## src/rtl/sys_cmd_pkg.sv

```systemverilog
// sys_cmd_pkg
//   Shared definitions for the UART command decoder: opcode bytes, FSM state
//   encoding, the register file addresses that receive the ALU operands, and a
//   helper that identifies the states that wait for the next command byte.
//   No ports; imported by sys_cmd_decoder.
package sys_cmd_pkg;

    localparam logic [7:0] CMD_WR      = 8'hAA;
    localparam logic [7:0] CMD_RD      = 8'hBB;
    localparam logic [7:0] CMD_ALU_OP  = 8'hCC;
    localparam logic [7:0] CMD_ALU_NOP = 8'hDD;

    localparam logic [3:0] ST_IDLE     = 4'd0;
    localparam logic [3:0] ST_WR_ADDR  = 4'd1;
    localparam logic [3:0] ST_WR_DATA  = 4'd2;
    localparam logic [3:0] ST_RD_ADDR  = 4'd3;
    localparam logic [3:0] ST_RD_WAIT  = 4'd4;
    localparam logic [3:0] ST_TX_RD    = 4'd5;
    localparam logic [3:0] ST_ALU_OPA  = 4'd6;
    localparam logic [3:0] ST_ALU_OPB  = 4'd7;
    localparam logic [3:0] ST_ALU_FN   = 4'd8;
    localparam logic [3:0] ST_ALU_WAIT = 4'd9;
    localparam logic [3:0] ST_TX_LSB   = 4'd10;
    localparam logic [3:0] ST_TX_MSB   = 4'd11;

    typedef enum logic [3:0] {
        S_IDLE     = ST_IDLE,
        S_WR_ADDR  = ST_WR_ADDR,
        S_WR_DATA  = ST_WR_DATA,
        S_RD_ADDR  = ST_RD_ADDR,
        S_RD_WAIT  = ST_RD_WAIT,
        S_TX_RD    = ST_TX_RD,
        S_ALU_OPA  = ST_ALU_OPA,
        S_ALU_OPB  = ST_ALU_OPB,
        S_ALU_FN   = ST_ALU_FN,
        S_ALU_WAIT = ST_ALU_WAIT,
        S_TX_LSB   = ST_TX_LSB,
        S_TX_MSB   = ST_TX_MSB
    } state_t;

    localparam int ALU_OPA_ADDR = 0;
    localparam int ALU_OPB_ADDR = 1;

    // States that sit waiting for the next byte of a frame.
    function automatic logic waits_for_byte(input state_t s);
        return (s == S_WR_ADDR) || (s == S_WR_DATA) || (s == S_RD_ADDR) ||
               (s == S_ALU_OPA) || (s == S_ALU_OPB) || (s == S_ALU_FN);
    endfunction

endpackage

```

## src/rtl/cmd_timeout_timer.sv

```systemverilog
// cmd_timeout_timer
//   Inter-byte timeout. Down-counter reloaded with TIMEOUT_CYCLES-1 on clear
//   or while not running; expire is high once the count reaches zero while run
//   is high.
// Ports
//   CLK     in  clock
//   RST     in  asynchronous active-low reset
//   run     in  count while high
//   clear   in  reload the counter
//   expire  out terminal count reached
module cmd_timeout_timer #(
    parameter int TIMEOUT_CYCLES = 4096
) (
    input  logic CLK,
    input  logic RST,
    input  logic run,
    input  logic clear,
    output logic expire
);

    localparam int CW = (TIMEOUT_CYCLES > 2) ? $clog2(TIMEOUT_CYCLES) : 1;
    localparam logic [CW-1:0] LOAD = CW'(TIMEOUT_CYCLES - 1);

    logic [CW-1:0] cnt_q, cnt_d;

    always_comb begin
        cnt_d = cnt_q;
        if (clear || !run) begin
            cnt_d = LOAD;
        end else if (cnt_q != '0) begin
            cnt_d = cnt_q - 1'b1;
        end
    end

    always_ff @(posedge CLK or negedge RST) begin
        if (!RST) begin
            cnt_q <= LOAD;
        end else begin
            cnt_q <= cnt_d;
        end
    end

    // Independent of clear so the decoder can derive clear from its next state.
    assign expire = run && (cnt_q == '0);

endmodule

```

## src/rtl/sys_cmd_decoder.sv

```systemverilog
// sys_cmd_decoder
//   Responder end of the UART command protocol. Parses write (AA), read (BB),
//   ALU-with-operands (CC) and ALU-without-operands (DD) frames, strobes the
//   register file and ALU, and pushes response bytes toward the TX FIFO.
//   Optional inter-byte timeout: define CMD_TIMEOUT_EN.
// Ports
//   CLK, RST (async active-low)
//   RX_P_DATA/RX_D_VLD          received byte stream
//   RF_RdData/RF_RdData_VLD     register file read return
//   ALU_OUT/ALU_OUT_VLD         ALU result return
//   TX_FULL                     TX FIFO full
//   RF_WrEn/RF_RdEn/RF_Address/RF_WrData   register file access
//   ALU_EN/ALU_FUN/CLK_GATE_EN  ALU control
//   TX_P_DATA/TX_D_VLD          TX FIFO push
//   CMD_ERR                     unknown opcode, dropped byte or timeout
//
// state    | meaning
// IDLE     | waiting for an opcode
// WR_ADDR  | write: waiting for address
// WR_DATA  | write: waiting for data
// RD_ADDR  | read: waiting for address
// RD_WAIT  | read: waiting for RF_RdData_VLD
// TX_RD    | read: pushing read data
// ALU_OPA  | ALU: waiting for operand A (to RF addr 0)
// ALU_OPB  | ALU: waiting for operand B (to RF addr 1)
// ALU_FN   | ALU: waiting for function byte
// ALU_WAIT | ALU: waiting for ALU_OUT_VLD
// TX_LSB   | ALU: pushing result low byte
// TX_MSB   | ALU: pushing result high byte
module sys_cmd_decoder
    import sys_cmd_pkg::*;
#(
    parameter int DATA_WIDTH    = 8,
    parameter int ADDRESS_WIDTH = 4,
    parameter int ALU_FUN_WIDTH = 4,
    parameter int ALU_OUT_WIDTH = 16
`ifdef CMD_TIMEOUT_EN
    ,
    parameter int TIMEOUT_CYCLES = 4096
`endif
) (
    input  logic                     CLK,
    input  logic                     RST,
    input  logic [DATA_WIDTH-1:0]    RX_P_DATA,
    input  logic                     RX_D_VLD,
    input  logic [DATA_WIDTH-1:0]    RF_RdData,
    input  logic                     RF_RdData_VLD,
    input  logic [ALU_OUT_WIDTH-1:0] ALU_OUT,
    input  logic                     ALU_OUT_VLD,
    input  logic                     TX_FULL,
    output logic                     RF_WrEn,
    output logic                     RF_RdEn,
    output logic [ADDRESS_WIDTH-1:0] RF_Address,
    output logic [DATA_WIDTH-1:0]    RF_WrData,
    output logic                     ALU_EN,
    output logic [ALU_FUN_WIDTH-1:0] ALU_FUN,
    output logic                     CLK_GATE_EN,
    output logic [DATA_WIDTH-1:0]    TX_P_DATA,
    output logic                     TX_D_VLD,
    output logic                     CMD_ERR
);

    state_t                   state_q, state_d;
    logic                     rf_wren_q, rf_wren_d;
    logic                     rf_rden_q, rf_rden_d;
    logic [ADDRESS_WIDTH-1:0] rf_addr_q, rf_addr_d;
    logic [DATA_WIDTH-1:0]    rf_wrdata_q, rf_wrdata_d;
    logic                     alu_en_q, alu_en_d;
    logic [ALU_FUN_WIDTH-1:0] alu_fun_q, alu_fun_d;
    logic                     clk_gate_q, clk_gate_d;
    logic [DATA_WIDTH-1:0]    tx_data_q, tx_data_d;
    logic                     tx_vld_q, tx_vld_d;
    logic                     cmd_err_q, cmd_err_d;
    logic [ALU_OUT_WIDTH-1:0] alu_res_q, alu_res_d;
    logic                     tmo_expire;

`ifdef CMD_TIMEOUT_EN
    logic tmo_run, tmo_clear;

    assign tmo_run   = waits_for_byte(state_q);
    assign tmo_clear = RX_D_VLD || (state_d != state_q);

    cmd_timeout_timer #(
        .TIMEOUT_CYCLES (TIMEOUT_CYCLES)
    ) u_timeout (
        .CLK    (CLK),
        .RST    (RST),
        .run    (tmo_run),
        .clear  (tmo_clear),
        .expire (tmo_expire)
    );
`else
    assign tmo_expire = 1'b0;
`endif

    always_comb begin
        state_d     = state_q;
        rf_wren_d   = 1'b0;
        rf_rden_d   = 1'b0;
        alu_en_d    = 1'b0;
        tx_vld_d    = 1'b0;
        cmd_err_d   = 1'b0;
        rf_addr_d   = rf_addr_q;
        rf_wrdata_d = rf_wrdata_q;
        alu_fun_d   = alu_fun_q;
        tx_data_d   = tx_data_q;
        alu_res_d   = alu_res_q;

        case (state_q)
            S_IDLE: begin
                if (RX_D_VLD) begin
                    if (RX_P_DATA == DATA_WIDTH'(CMD_WR))           state_d = S_WR_ADDR;
                    else if (RX_P_DATA == DATA_WIDTH'(CMD_RD))      state_d = S_RD_ADDR;
                    else if (RX_P_DATA == DATA_WIDTH'(CMD_ALU_OP))  state_d = S_ALU_OPA;
                    else if (RX_P_DATA == DATA_WIDTH'(CMD_ALU_NOP)) state_d = S_ALU_FN;
                    else                                            cmd_err_d = 1'b1;
                end
            end
            S_WR_ADDR: begin
                if (RX_D_VLD) begin
                    rf_addr_d = RX_P_DATA[ADDRESS_WIDTH-1:0];
                    state_d   = S_WR_DATA;
                end
            end
            S_WR_DATA: begin
                if (RX_D_VLD) begin
                    rf_wrdata_d = RX_P_DATA;
                    rf_wren_d   = 1'b1;
                    state_d     = S_IDLE;
                end
            end
            S_RD_ADDR: begin
                if (RX_D_VLD) begin
                    rf_addr_d = RX_P_DATA[ADDRESS_WIDTH-1:0];
                    rf_rden_d = 1'b1;
                    state_d   = S_RD_WAIT;
                end
            end
            S_RD_WAIT: begin
                cmd_err_d = RX_D_VLD;
                if (RF_RdData_VLD) begin
                    tx_data_d = RF_RdData;
                    state_d   = S_TX_RD;
                end
            end
            S_TX_RD: begin
                cmd_err_d = RX_D_VLD;
                if (!TX_FULL) begin
                    tx_vld_d = 1'b1;
                    state_d  = S_IDLE;
                end
            end
            S_ALU_OPA: begin
                if (RX_D_VLD) begin
                    rf_addr_d   = ADDRESS_WIDTH'(ALU_OPA_ADDR);
                    rf_wrdata_d = RX_P_DATA;
                    rf_wren_d   = 1'b1;
                    state_d     = S_ALU_OPB;
                end
            end
            S_ALU_OPB: begin
                if (RX_D_VLD) begin
                    rf_addr_d   = ADDRESS_WIDTH'(ALU_OPB_ADDR);
                    rf_wrdata_d = RX_P_DATA;
                    rf_wren_d   = 1'b1;
                    state_d     = S_ALU_FN;
                end
            end
            S_ALU_FN: begin
                if (RX_D_VLD) begin
                    alu_fun_d = RX_P_DATA[ALU_FUN_WIDTH-1:0];
                    alu_en_d  = 1'b1;
                    state_d   = S_ALU_WAIT;
                end
            end
            S_ALU_WAIT: begin
                cmd_err_d = RX_D_VLD;
                if (ALU_OUT_VLD) begin
                    alu_res_d = ALU_OUT;
                    state_d   = S_TX_LSB;
                end
            end
            S_TX_LSB: begin
                cmd_err_d = RX_D_VLD;
                if (!TX_FULL) begin
                    tx_data_d = alu_res_q[DATA_WIDTH-1:0];
                    tx_vld_d  = 1'b1;
                    state_d   = S_TX_MSB;
                end
            end
            S_TX_MSB: begin
                cmd_err_d = RX_D_VLD;
                if (!TX_FULL) begin
                    tx_data_d = alu_res_q[2*DATA_WIDTH-1:DATA_WIDTH];
                    tx_vld_d  = 1'b1;
                    state_d   = S_IDLE;
                end
            end
            default: state_d = S_IDLE;
        endcase

        // A byte arriving on the expiry cycle still counts, so the timeout
        // only wins when the line is quiet.
        if (tmo_expire && !RX_D_VLD) begin
            state_d   = S_IDLE;
            cmd_err_d = 1'b1;
        end

        clk_gate_d = (state_d == S_ALU_OPA) || (state_d == S_ALU_OPB) ||
                     (state_d == S_ALU_FN)  || (state_d == S_ALU_WAIT);
    end

    always_ff @(posedge CLK or negedge RST) begin
        if (!RST) begin
            state_q     <= S_IDLE;
            rf_wren_q   <= 1'b0;
            rf_rden_q   <= 1'b0;
            rf_addr_q   <= '0;
            rf_wrdata_q <= '0;
            alu_en_q    <= 1'b0;
            alu_fun_q   <= '0;
            clk_gate_q  <= 1'b0;
            tx_data_q   <= '0;
            tx_vld_q    <= 1'b0;
            cmd_err_q   <= 1'b0;
            alu_res_q   <= '0;
        end else begin
            state_q     <= state_d;
            rf_wren_q   <= rf_wren_d;
            rf_rden_q   <= rf_rden_d;
            rf_addr_q   <= rf_addr_d;
            rf_wrdata_q <= rf_wrdata_d;
            alu_en_q    <= alu_en_d;
            alu_fun_q   <= alu_fun_d;
            clk_gate_q  <= clk_gate_d;
            tx_data_q   <= tx_data_d;
            tx_vld_q    <= tx_vld_d;
            cmd_err_q   <= cmd_err_d;
            alu_res_q   <= alu_res_d;
        end
    end

    assign RF_WrEn     = rf_wren_q;
    assign RF_RdEn     = rf_rden_q;
    assign RF_Address  = rf_addr_q;
    assign RF_WrData   = rf_wrdata_q;
    assign ALU_EN      = alu_en_q;
    assign ALU_FUN     = alu_fun_q;
    assign CLK_GATE_EN = clk_gate_q;
    assign TX_P_DATA   = tx_data_q;
    assign TX_D_VLD    = tx_vld_q;
    assign CMD_ERR     = cmd_err_q;

endmodule

```

## config.mk

```make
export PLATFORM = asap7
export DESIGN_NAME = sys_cmd_decoder
export DESIGN_NICKNAME = d
export VERILOG_FILES = /design/src/rtl/sys_cmd_pkg.sv /design/src/rtl/cmd_timeout_timer.sv /design/src/rtl/sys_cmd_decoder.sv
export SDC_FILE = /design/constraint.sdc
export NUM_CORES = 1
export LEC_CHECK = 0
export BUFFER_PORTS_ARGS = -buffer_cell BUFx2_ASAP7_75t_R
export CAP_MARGIN = 15
export CORE_MARGIN = 1
export CORE_UTILIZATION = 24
export CORNER = BC
export DETAILED_ROUTE_END_ITERATION = 8
export PLACE_DENSITY_LB_ADDON = 0.3
export SETUP_SLACK_MARGIN = 2.0
export SKIP_CTS_REPAIR_TIMING = 1
export SLEW_MARGIN = 20
export SYNTH_ARGS = -nofsm -noshare
export SYNTH_HDL_FRONTEND = slang
export SYNTH_HIERARCHICAL = 1
export SYNTH_MINIMUM_KEEP_SIZE = 0
export SYNTH_SLANG_ARGS = --single-unit
```

## constraint.sdc

```tcl
# times in ps, capacitances in fF
create_clock -name CLK -period 409 [get_ports CLK]
set_input_delay 61.35 -clock CLK [delete_from_list [all_inputs] [get_ports CLK]]
set_output_delay 61.35 -clock CLK [all_outputs]
set_load 2 [all_outputs]
```

==> run_results.csv, run 1 <==
group,metric,value,unit
worst_setup_path,worst-setup-path-type,"reg -> reg",
sta,setup_viol,0,
yosys,ys_async_sr_fraction,1.00,
yosys,syn_avg_cell_area,0.140,um^2
pwr,ir_drop,2340,uV
sta,fmaxAchievable,3.94,GHz
die,placement_rows,47,
cts,cts_tree,"built",
die,die_h,14.8,um
die,fp.dieW,14.8,um
worst_setup_path,cp_max_fo,23,
sta,worstMarginPinSlew,167,ps
placed_design,globalplace.congestion,0.519,
drt,drt_wl_total,840,um
pwr,power.density,17200,nW/um^2
grt,track_usage,0.0481,
grt,grt-ovfl-total,0,
sta,tns,0,ps
drt,drtIter0Drc,86,
yosys,synth_seq_cells,50,
pwr,total_power,837,uW
job,cap_violations,0,
yosys,synth.area.top_cells,"DFFASRHQNx1, AO21x1, NOR2x1, INVx1, AND2x2",
cts,cts_buffers,5,
placed_design,dpl.hpwl,637,um
outcome,status,"finished clean",
drt,drc_errors,0,
placed_design,io_buffers,67,
sta,maxSlewViolCount,0,
grt,grt_max_degree,51,
sta,rsz0062_at_grt,"false",
cells_and_area,antennaDiodeCount,0,
yosys,synthCells,282,
cells_and_area,drive_above_1_share,0.352,
drt,firstDrtPassIters,4,
yosys,yosysTopAreaCellShare,0.481,
cts,cts_sinks,50,
drt,vias_per_cell,5.81,
cts,cts_root_buf,"BUFx4",
die,fp.coreArea,162,um^2
drt,vias,2826,
cts,htreeDepth,2,
hold_path,whs_path_depth,2,
yosys,synthTopCellsByCount,"DFFASRHQNx1, INVx1, AO21x1",
yosys,yosysTopAreaCell,"DFFASRHQNx1",
yosys,netlist_area,39.4,um^2
worst_setup_path,worst_r2r_path_depth,5,
drt,routedWlPerCell,1.73,um
cts,ctsLongestPathBuffers,2,
pwr,leakage,0.0243,uW
yosys,yosysWarnings,32,
cts,clkLatencyLatePin,44,ps
cells_and_area,area_delta_synth_final,23.1,%
yosys,synth_most_common_cell,"DFFASRHQNx1",
yosys,synthFlopType,"DFFASRHQNx1",
die,top_level_ports,68,
cts,clk_pin_slew,22,ps
die,initial_core_util,0.244,
hold_path,hp-class,"in -> reg",
worst_setup_path,worstPathRequired,441,ps
sta,fin_skew,2.75,ps
worst_setup_path,critPathCaptureType,"flip-flop",
yosys,seq_area_frac_synth,0.481,
grt,grt_first_pass_wirelength,1330,um
sta,min_period_over_period,0.620,
die,die_area,220,um^2
grt,grt_pass1_vias,2741,
sta,fin_crit,254,ps
drt,ant_nets,0,
worst_setup_path,startpoint_type,"flip-flop",
sta,maxSlewHeadroom,0.479,
sta,finalHoldViolations,0,
yosys,yosys.cell_types.count,36,
worst_setup_path,worstPathArrival,286,ps
cells_and_area,fin_nets,429,
==> cells in the final DEF (no fill, tap or decap), drive strengths merged <==
cell       count
AND3          11
OAI22          1
NAND2         13
AOI21          8
OA221          1
OR2            4
OA21          12
OA211         10
TIEHI         50
BUF           74
OR3           11
OR4            3
INV           51
AOI22          1
NOR2          23
XNOR2          3
AO21          38
DFFASRHQN     50
AND4           2
AO32           7
AND2          17
OR5            2
==> area by class of cell <==
cell class              instances  area [um^2]
tie cells                      50         2.19
clock inverters                 1       0.0729
well taps                      94         2.74
fillers                       833          113
inverters                      50         2.32
repair buffers                 67         4.88
flip-flops and latches         50         19.0
multi-input cells             167         16.4
clock buffers                   7        0.977
==> state kept, by name, indices dropped and copies added, names as in the netlist <==
register,flops
ALU_EN,1
ALU_FUN,4
CLK_GATE_EN,1
CMD_ERR,1
RF_Address,4
RF_RdEn,1
RF_WrData,8
RF_WrEn,1
TX_D_VLD,1
TX_P_DATA,8
alu_res_q,16
state_q,4
==> worst max-delay path, cell delays in order, from the launching register on <==
cell and delay, ps:
DFFASRHQNx1 98, INVx2 29, AND2x2 28, OR3x1 41
INVx3 20, OA21x2 19
==> final timing paths <==
path	from	to	slack, ps
worst max-delay path	state_q[0]$_DFF_PN0_	RF_WrData[5]$_DFFE_PN0P_	155
worst min-delay path	ALU_OUT[5]	alu_res_q[5]$_DFFE_PN0P_	27
worst max register to register	state_q[0]$_DFF_PN0_	RF_WrData[5]$_DFFE_PN0P_	155
worst min register to register	TX_P_DATA[6]$_DFFE_PN0P_	TX_P_DATA[6]$_DFFE_PN0P_	40
max in group asynchronous	RST	state_q[1]$_DFF_PN0_	329
min in group asynchronous	RST	ALU_FUN[2]$_DFFE_PN0P_	44
==> power breakdown <==
group | switching (uW) | internal (uW) | total [uW]
logic | 159 | 189 | 349
registers | 74.4 | 290 | 364
clock network | 60.6 | 63.7 | 124
total | 294 | 543 | 837
==> routing by layer <==
metal,up-vias,part of all wire,wire length [um],GRT usage
M5,0,0.077,65,0.0258
M6,0,0,0,0
M3,160,0.46,388,0.0907
M1,1092,-,-,-
M2,1513,0.39,325,0.110
M7,-,0,0,0
M4,61,0.071,60,0.0108
==> logic make-up after synthesis <==
| group | Yosys count | synth area share |
|---|---|---|
| and+or+nand+nor | 86 | 0.200 |
| AOI/OAI and AO/OA | 78 | 0.204 |
| buffers and inverters | 64 | 0.102 |
| DFF | 50 | 0.481 |
| xor gates and xnor gates | 3 | 0.0122 |
| other | 1 | 0.00111 |
==> per-stage QoR <==
step	area [um^2]	utilization	hold slack (ps)	std cells	setup WS [ps]
5_1_grt	48.6	0.300	25.4	486	146
2_1_floorplan	41.6	-	38.0	331	218
4_1_cts	48.6	0.300	26.7	486	156
6_report	48.6	0.300	27.3	486	155
3_3_place_gp	47.5	0.294	39.8	478	164
3_5_place_dp	47.5	0.294	40.5	478	160
Power figures use the tool's default switching activity.
==> run 2: changes to the inputs <==
Settings changed: ABC_AREA from default to 1.
Clock period 409 ps to 260 ps, I/O delays scaled along.
==> run 2 against run 1 <==
Sequential power increased by 20%. Critical path depth grew 1. Register-to-register slack got worse by 130 ps. Via count grew 6.6%. Sequential cell count unchanged. Clock-buffer cell count unchanged. Cell area is 6.8% higher. Combinational power is 48% higher. Hold slack worse by 21 ps. Critical endpoint is now alu_res_q[10]$_DFFE_PN0P_.
==> run_results.csv, run 2 <==
group,metric,value,unit
sta,fin_skew,2.95,ps
cts,cts_root_buf,"BUFx4",
sta,setup_viol,0,
drt,drt_wl_total,921,um
yosys,synth_seq_cells,50,
grt,grt_max_degree,51,
die,fp.coreArea,171,um^2
sta,fmaxAchievable,4.27,GHz
yosys,synthFlopType,"DFFASRHQNx1",
yosys,synth-adder-area-share,0,
yosys,yosysWarnings,32,
sta,fin_crit,234,ps
die,top_level_ports,68,
yosys,synthCells,315,
pwr,leakage,0.0239,uW
yosys,synth.area.top_cells,"DFFASRHQNx1, INVx1, AO21x1, NOR2x1, AND3x1",
placed_design,dp_cells,516,
worst_setup_path,cp_slowest_cell,"DFFASRHQNx1",
yosys,synth_comb_area_leader,"simple AND/OR/NAND/NOR gates",
worst_setup_path,cp_max_fo,19,
yosys,ys_async_sr_fraction,1.00,
pwr,ir_drop,4350,uV
worst_setup_path,startpoint_type,"flip-flop",
cts,clk_pin_slew,22,ps
yosys,netlist_area,42.4,um^2
hold_path,hp-class,"in -> reg",
cts,clkLatencyLatePin,45,ps
yosys,synth_most_common_cell,"INVx1",
worst_setup_path,critPathMaxStageDelay,78,ps
worst_setup_path,r2r_slack,26,ps
drt,routedWlPerCell,1.76,um
yosys,synth_simple_gate_area_frac,0.241,
pwr,total_power,1140,uW
drt,drc_errors,0,
drt,drtIter0Drc,57,
worst_setup_path,critPathCaptureType,"flip-flop",
drt,firstDrtPassIters,3,
worst_setup_path,worstPathRequired,292,ps
yosys,syn_avg_cell_area,0.135,um^2
cells_and_area,drive_above_1_share,0.252,
worst_setup_path,path_buf_inv,2,
placed_design,globalplace.congestion,0.550,
worst_setup_path,cp.depth,6,
worst_setup_path,r2r-start,"state_q[1]$_DFF_PN0_",
die,die_area,234,um^2
die,initial_core_util,0.247,
cells_and_area,fin_nets,465,
yosys,yosysTopAreaCell,"DFFASRHQNx1",
cts,cts_sinks,50,
die,fp.dieW,15.3,um
worst_setup_path,crit_path_end,"alu_res_q[10]$_DFFE_PN0P_",
sta,min_period_over_period,0.900,
yosys,seq_area_frac_synth,0.447,
drt,vias,3013,
placed_design,io_buffers,67,
yosys,synthXorXnorAreaFrac,0,
pwr,power.density,22000,nW/um^2
cells_and_area,antennaDiodeCount,0,
grt,grt_first_pass_wirelength,1450,um
cts,cts_tree,"built",
worst_setup_path,worst_r2r_path_depth,6,
worst_setup_path,worstPathArrival,266,ps
grt,track_usage,0.0500,
sta,worstMarginPinSlew,178,ps
sta,finalWorstSetupSlack,26.0,ps
die,die_h,15.3,um
worst_setup_path,rr_endpoint,"alu_res_q[10]$_DFFE_PN0P_",
worst_setup_path,cp_cell_sequence,"INVx6 -> NOR2x2 -> NAND2x1 -> INVx3 -> NAND2x2 -> AO21x1",
grt,grt-ovfl-total,0,
cts,ctsLongestPathBuffers,2,
placed_design,dpl.hpwl,723,um
drt,ant_nets,0,
cells_and_area,largest-register,"alu_res_q",
cts,htreeDepth,2,
yosys,yosys.cell_types.count,33,
drt,vias_per_cell,5.75,
yosys,synth_compound_area_frac,0.199,
grt,grt_pass1_vias,2834,
worst_setup_path,path_delay_family,"flip-flops",
cells_and_area,largest_reg_flops,16,
cells_and_area,area_delta_synth_final,22.4,%
sta,tns,0,ps
job,cap_violations,0,
sta,finalHoldViolations,0,
cells_and_area,fillers,841,
yosys,synthTopCellsByCount,"INVx1, DFFASRHQNx1, AO21x1",
placed_design,dp_worst_setup_slack,33.9,ps
sta,maxSlewViolCount,0,
sta,rsz0062_at_grt,"false",
outcome,status,"finished clean",
yosys,yosysTopAreaCellShare,0.447,
sta,maxSlewHeadroom,0.445,
die,placement_rows,48,
cts,cts_buffers,5,
worst_setup_path,worst-setup-path-type,"reg -> reg",
cells_and_area,final_common_cell,"BUFx2",
cells_and_area,stdcell_count,524,
cells_and_area,mostFrequentLayoutCells,"BUFx2, INVx1, DFFASRHQNx1, TIEHIx1, AO21x1",
worst_setup_path,startpoint,"state_q[1]$_DFF_PN0_",
==> run 2: cell types whose count changed in the layout (fill, tap and decap cells not counted), moves of 7 or more <==
cell      change
INVx1        +21
AND3x1       +20
NAND2x1      +10
OA211x2      -10
OR3x1        -10
NOR2x1        +8
OA21x2        -8
OAI21x1       +8
AND2x2        -7
AO32x1        -7
AOI221x1      +7
NOR2x2        +7
==> run 2: cell type report <==
class                   instances  area [um^2]  share of cell area
clock buffers                   7        0.919              0.0177
repair buffers                 68         4.97              0.0958
flip-flops and latches         50         19.0               0.365
inverters                      71         3.31              0.0638
multi-input cells             181         18.7               0.360
clock inverters                 1       0.0875             0.00169
tie cells                      50         2.19              0.0421
well taps                      96         2.80              0.0539
==> run 2: how the worst min path moves through the flow <==
| stage | startpoint | to | slack, ps | cells past startpoint |
|---|---|---|---|---|
| after CTS | RX_P_DATA[7] | RF_WrData[7]$_DFFE_PN0P_ | 6 | 2 |
| after global placement | RF_Address[0]$_DFFE_PN0P_ | RF_Address[0]$_DFFE_PN0P_ | 40 | 1 |
| final | RX_P_DATA[7] | RF_WrData[7]$_DFFE_PN0P_ | 7 | 2 |
| after detailed placement | RF_Address[0]$_DFFE_PN0P_ | RF_Address[0]$_DFFE_PN0P_ | 41 | 1 |
| after floorplan | RST | ALU_EN$_DFF_PN0_ | 22 | 0 |
| after global routing | RX_P_DATA[6] | RF_WrData[6]$_DFFE_PN0P_ | 5 | 2 |
==> run 2: metrics by stage <==
step / area, um^2 / hold WS (ps) / util
2_1_floorplan: 44.5 / 22.1 / -
3_3_place_gp: 50.9 / 39.8 / 0.297
3_5_place_dp: 50.9 / 41.0 / 0.297
4_1_cts: 51.9 / 6.08 / 0.303
5_1_grt: 51.9 / 5.03 / 0.303
6_report: 51.9 / 6.61 / 0.303
==> run 2: where the power goes <==
group          leakage (uW)  internal, uW  switching, uW
Sequential          0.00544           376           61.4
Clock              0.000826          91.9           95.3
Combinational        0.0177           228            287
Total                0.0239           696            444
==> run 2: cell families after synthesis <==
logic type             after synthesis
AO/OA/AOI/OAI                       74
buffers and inverters               83
flip-flops                          50
other                                1
AND/OR/NAND/NOR                    107
==> run 2: worst register-to-register path, stage by stage (launching register included) <==
cell	delay [ps]
DFFASRHQNx1	78
INVx6	20
NOR2x2	14
NAND2x1	22
INVx3	25
NAND2x2	38
AO21x1	24
==> run 2: routing by layer <==
metal	GRT usage	routed length, um	vias up
M7	0	0	-
M6	0	0	0
M5	0.0162	36	0
M4	0.0243	102	38
M3	0.0909	404	160
M2	0.115	377	1651
M1	-	-	1164
==> run 3: changes to the inputs <==
Settings changed: PLACE_DENSITY_LB_ADDON 0.3 to default.
==> run 3 against run 2 <==
Clock skew down 0.28 ps. Cell count unchanged. Routed wire length down 3.0%. Power down 3.5%. Critical path type unchanged.
==> run_results.csv, run 3 (synthesis gave the netlist of run 2 again) <==
group,metric,value,unit
drt,drt_wl_total,893,um
sta,fin_crit,224,ps
cells_and_area,largest-register,"alu_res_q",
cts,htreeDepth,2,
drt,drtIter0Drc,16,
drt,drc_errors,0,
cells_and_area,largest_reg_flops,16,
sta,worstMarginPinSlew,181,ps
cts,ctsLongestPathBuffers,2,
worst_setup_path,critPathMaxStageDelay,77,ps
grt,grt_pass1_vias,2886,
sta,setup_viol,0,
placed_design,io_buffers,67,
cts,cts_root_buf,"BUFx4",
sta,finalWorstSetupSlack,35.5,ps
cells_and_area,stdcell_count,524,
sta,maxSlewHeadroom,0.434,
placed_design,dp_cells,516,
placed_design,globalplace.congestion,0.561,
sta,fmaxAchievable,4.46,GHz
worst_setup_path,cp_max_fo,19,
die,fp.coreArea,171,um^2
hold_path,hp-class,"in -> reg",
sta,finalHoldViolations,0,
drt,routedWlPerCell,1.70,um
worst_setup_path,critPathCaptureType,"flip-flop",
grt,track_usage,0.0486,
die,initial_core_util,0.247,
grt,grt_first_pass_wirelength,1450,um
die,placement_rows,48,
die,die_area,234,um^2
cts,clkLatencyLatePin,43,ps
cells_and_area,drive_above_1_share,0.252,
placed_design,dp_worst_setup_slack,40.5,ps
pwr,leakage,0.0238,uW
placed_design,place_area,50.9,um^2
placed_design,dpl.hpwl,716,um
outcome,status,"finished clean",
worst_setup_path,cp_cell_sequence,"INVx6 -> NOR2x2 -> NAND2x1 -> INVx3 -> NAND2x2 -> AO21x1",
cells_and_area,area_delta_synth_final,21.9,%
die,top_level_ports,68,
cts,cts_buffers,5,
cells_and_area,mostFrequentLayoutCells,"BUFx2, INVx1, DFFASRHQNx1, TIEHIx1, AO21x1",
pwr,ir_drop,3940,uV
grt,grt_max_degree,51,
worst_setup_path,startpoint_type,"flip-flop",
worst_setup_path,cp_slowest_cell,"DFFASRHQNx1",
cells_and_area,final_common_cell,"BUFx2",
cells_and_area,final_util,0.301,
drt,vias_per_cell,5.65,
drt,ant_nets,0,
sta,rsz0062_at_grt,"false",
cts,clk_pin_slew,22,ps
worst_setup_path,worst-setup-path-type,"reg -> reg",
cells_and_area,antennaDiodeCount,0,
worst_setup_path,worstPathRequired,290,ps
cts,cts_tree,"built",
cells_and_area,fin_nets,465,
worst_setup_path,path_buf_inv,2,
cells_and_area,final_cell_area,51.7,um^2
pwr,power.density,21300,nW/um^2
drt,firstDrtPassIters,4,
worst_setup_path,path_delay_family,"flip-flops",
sta,min_period_over_period,0.863,
sta,maxSlewViolCount,0,
sta,fin_skew,2.66,ps
die,fp.dieW,15.3,um
drt,vias,2961,
worst_setup_path,worstPathArrival,255,ps
sta,tns,0,ps
job,cap_violations,0,
die,die_h,15.3,um
cells_and_area,fillers,832,
grt,grt-ovfl-total,0,
cts,cts_sinks,50,
run 3: cell count changes in the layout (fill, tap and decap cells not counted), sizes merged:
cell,delta
BUF,-1
INV,+1
run 3: layout make-up:
cell class | instances | area (um^2) | area share
multi-input combinational | 181 | 18.7 | 0.361
clock buffer | 6 | 0.583 | 0.0113
clock inverter | 2 | 0.160 | 0.00310
inverter | 71 | 3.31 | 0.0640
timing repair buffer | 68 | 5.03 | 0.0973
tap | 96 | 2.80 | 0.0542
sequential | 50 | 19.0 | 0.367
tie | 50 | 2.19 | 0.0423
run 3: worst paths after layout:
kind / from / to / slack (ps) / cells after the start
hold / removal: RX_P_DATA[6] / RF_WrData[6]$_DFFE_PN0P_ / 8 / 2
setup reg to reg: state_q[1]$_DFF_PN0_ / alu_res_q[15]$_DFFE_PN0P_ / 36 / 6
max in group asynchronous: RST / state_q[1]$_DFF_PN0_ / 195 / 1
min in group asynchronous: RST / TX_P_DATA[2]$_DFFE_PN0P_ / 20 / 1
hold reg to reg: RF_Address[0]$_DFFE_PN0P_ / RF_Address[0]$_DFFE_PN0P_ / 40 / 1
setup / recovery: state_q[1]$_DFF_PN0_ / alu_res_q[15]$_DFFE_PN0P_ / 36 / 6
run 3: per-stage QoR:
stage | total power [uW] | hold slack [ps]
2_1_floorplan | 841 | 22.1
3_3_place_gp | 959 | 39.7
6_report | 1100 | 8.13
3_5_place_dp | 964 | 39.6
4_1_cts | 1110 | 7.50
5_1_grt | 1150 | 6.56
run 3: worst register-to-register path, delay by kind of cell, from the launching register on:
family / cells / stage delay, ps
buffers and inverters: 2 / 43
AOI/OAI and AO/OA: 1 / 22
and+or+nand+nor: 3 / 69
DFF: 1 / 77
run 3: metal layers:
metal  track usage  wire length, um  vias to the layer above
M1               -                -                     1164
M2           0.117              383                     1612
M3          0.0873              381                      162
M4          0.0231               99                       23
M5          0.0117               28                        0
M6               0                0                        0
M7               0                0                        -
run 3: report_power, final:
| group | leakage [uW] | switching (uW) | total (uW) | internal (uW) |
|---|---|---|---|---|
| combinational | 0.0178 | 284 | 512 | 229 |
| clock | 0.000538 | 93.5 | 149 | 55.9 |
| sequential | 0.00544 | 61.2 | 437 | 376 |
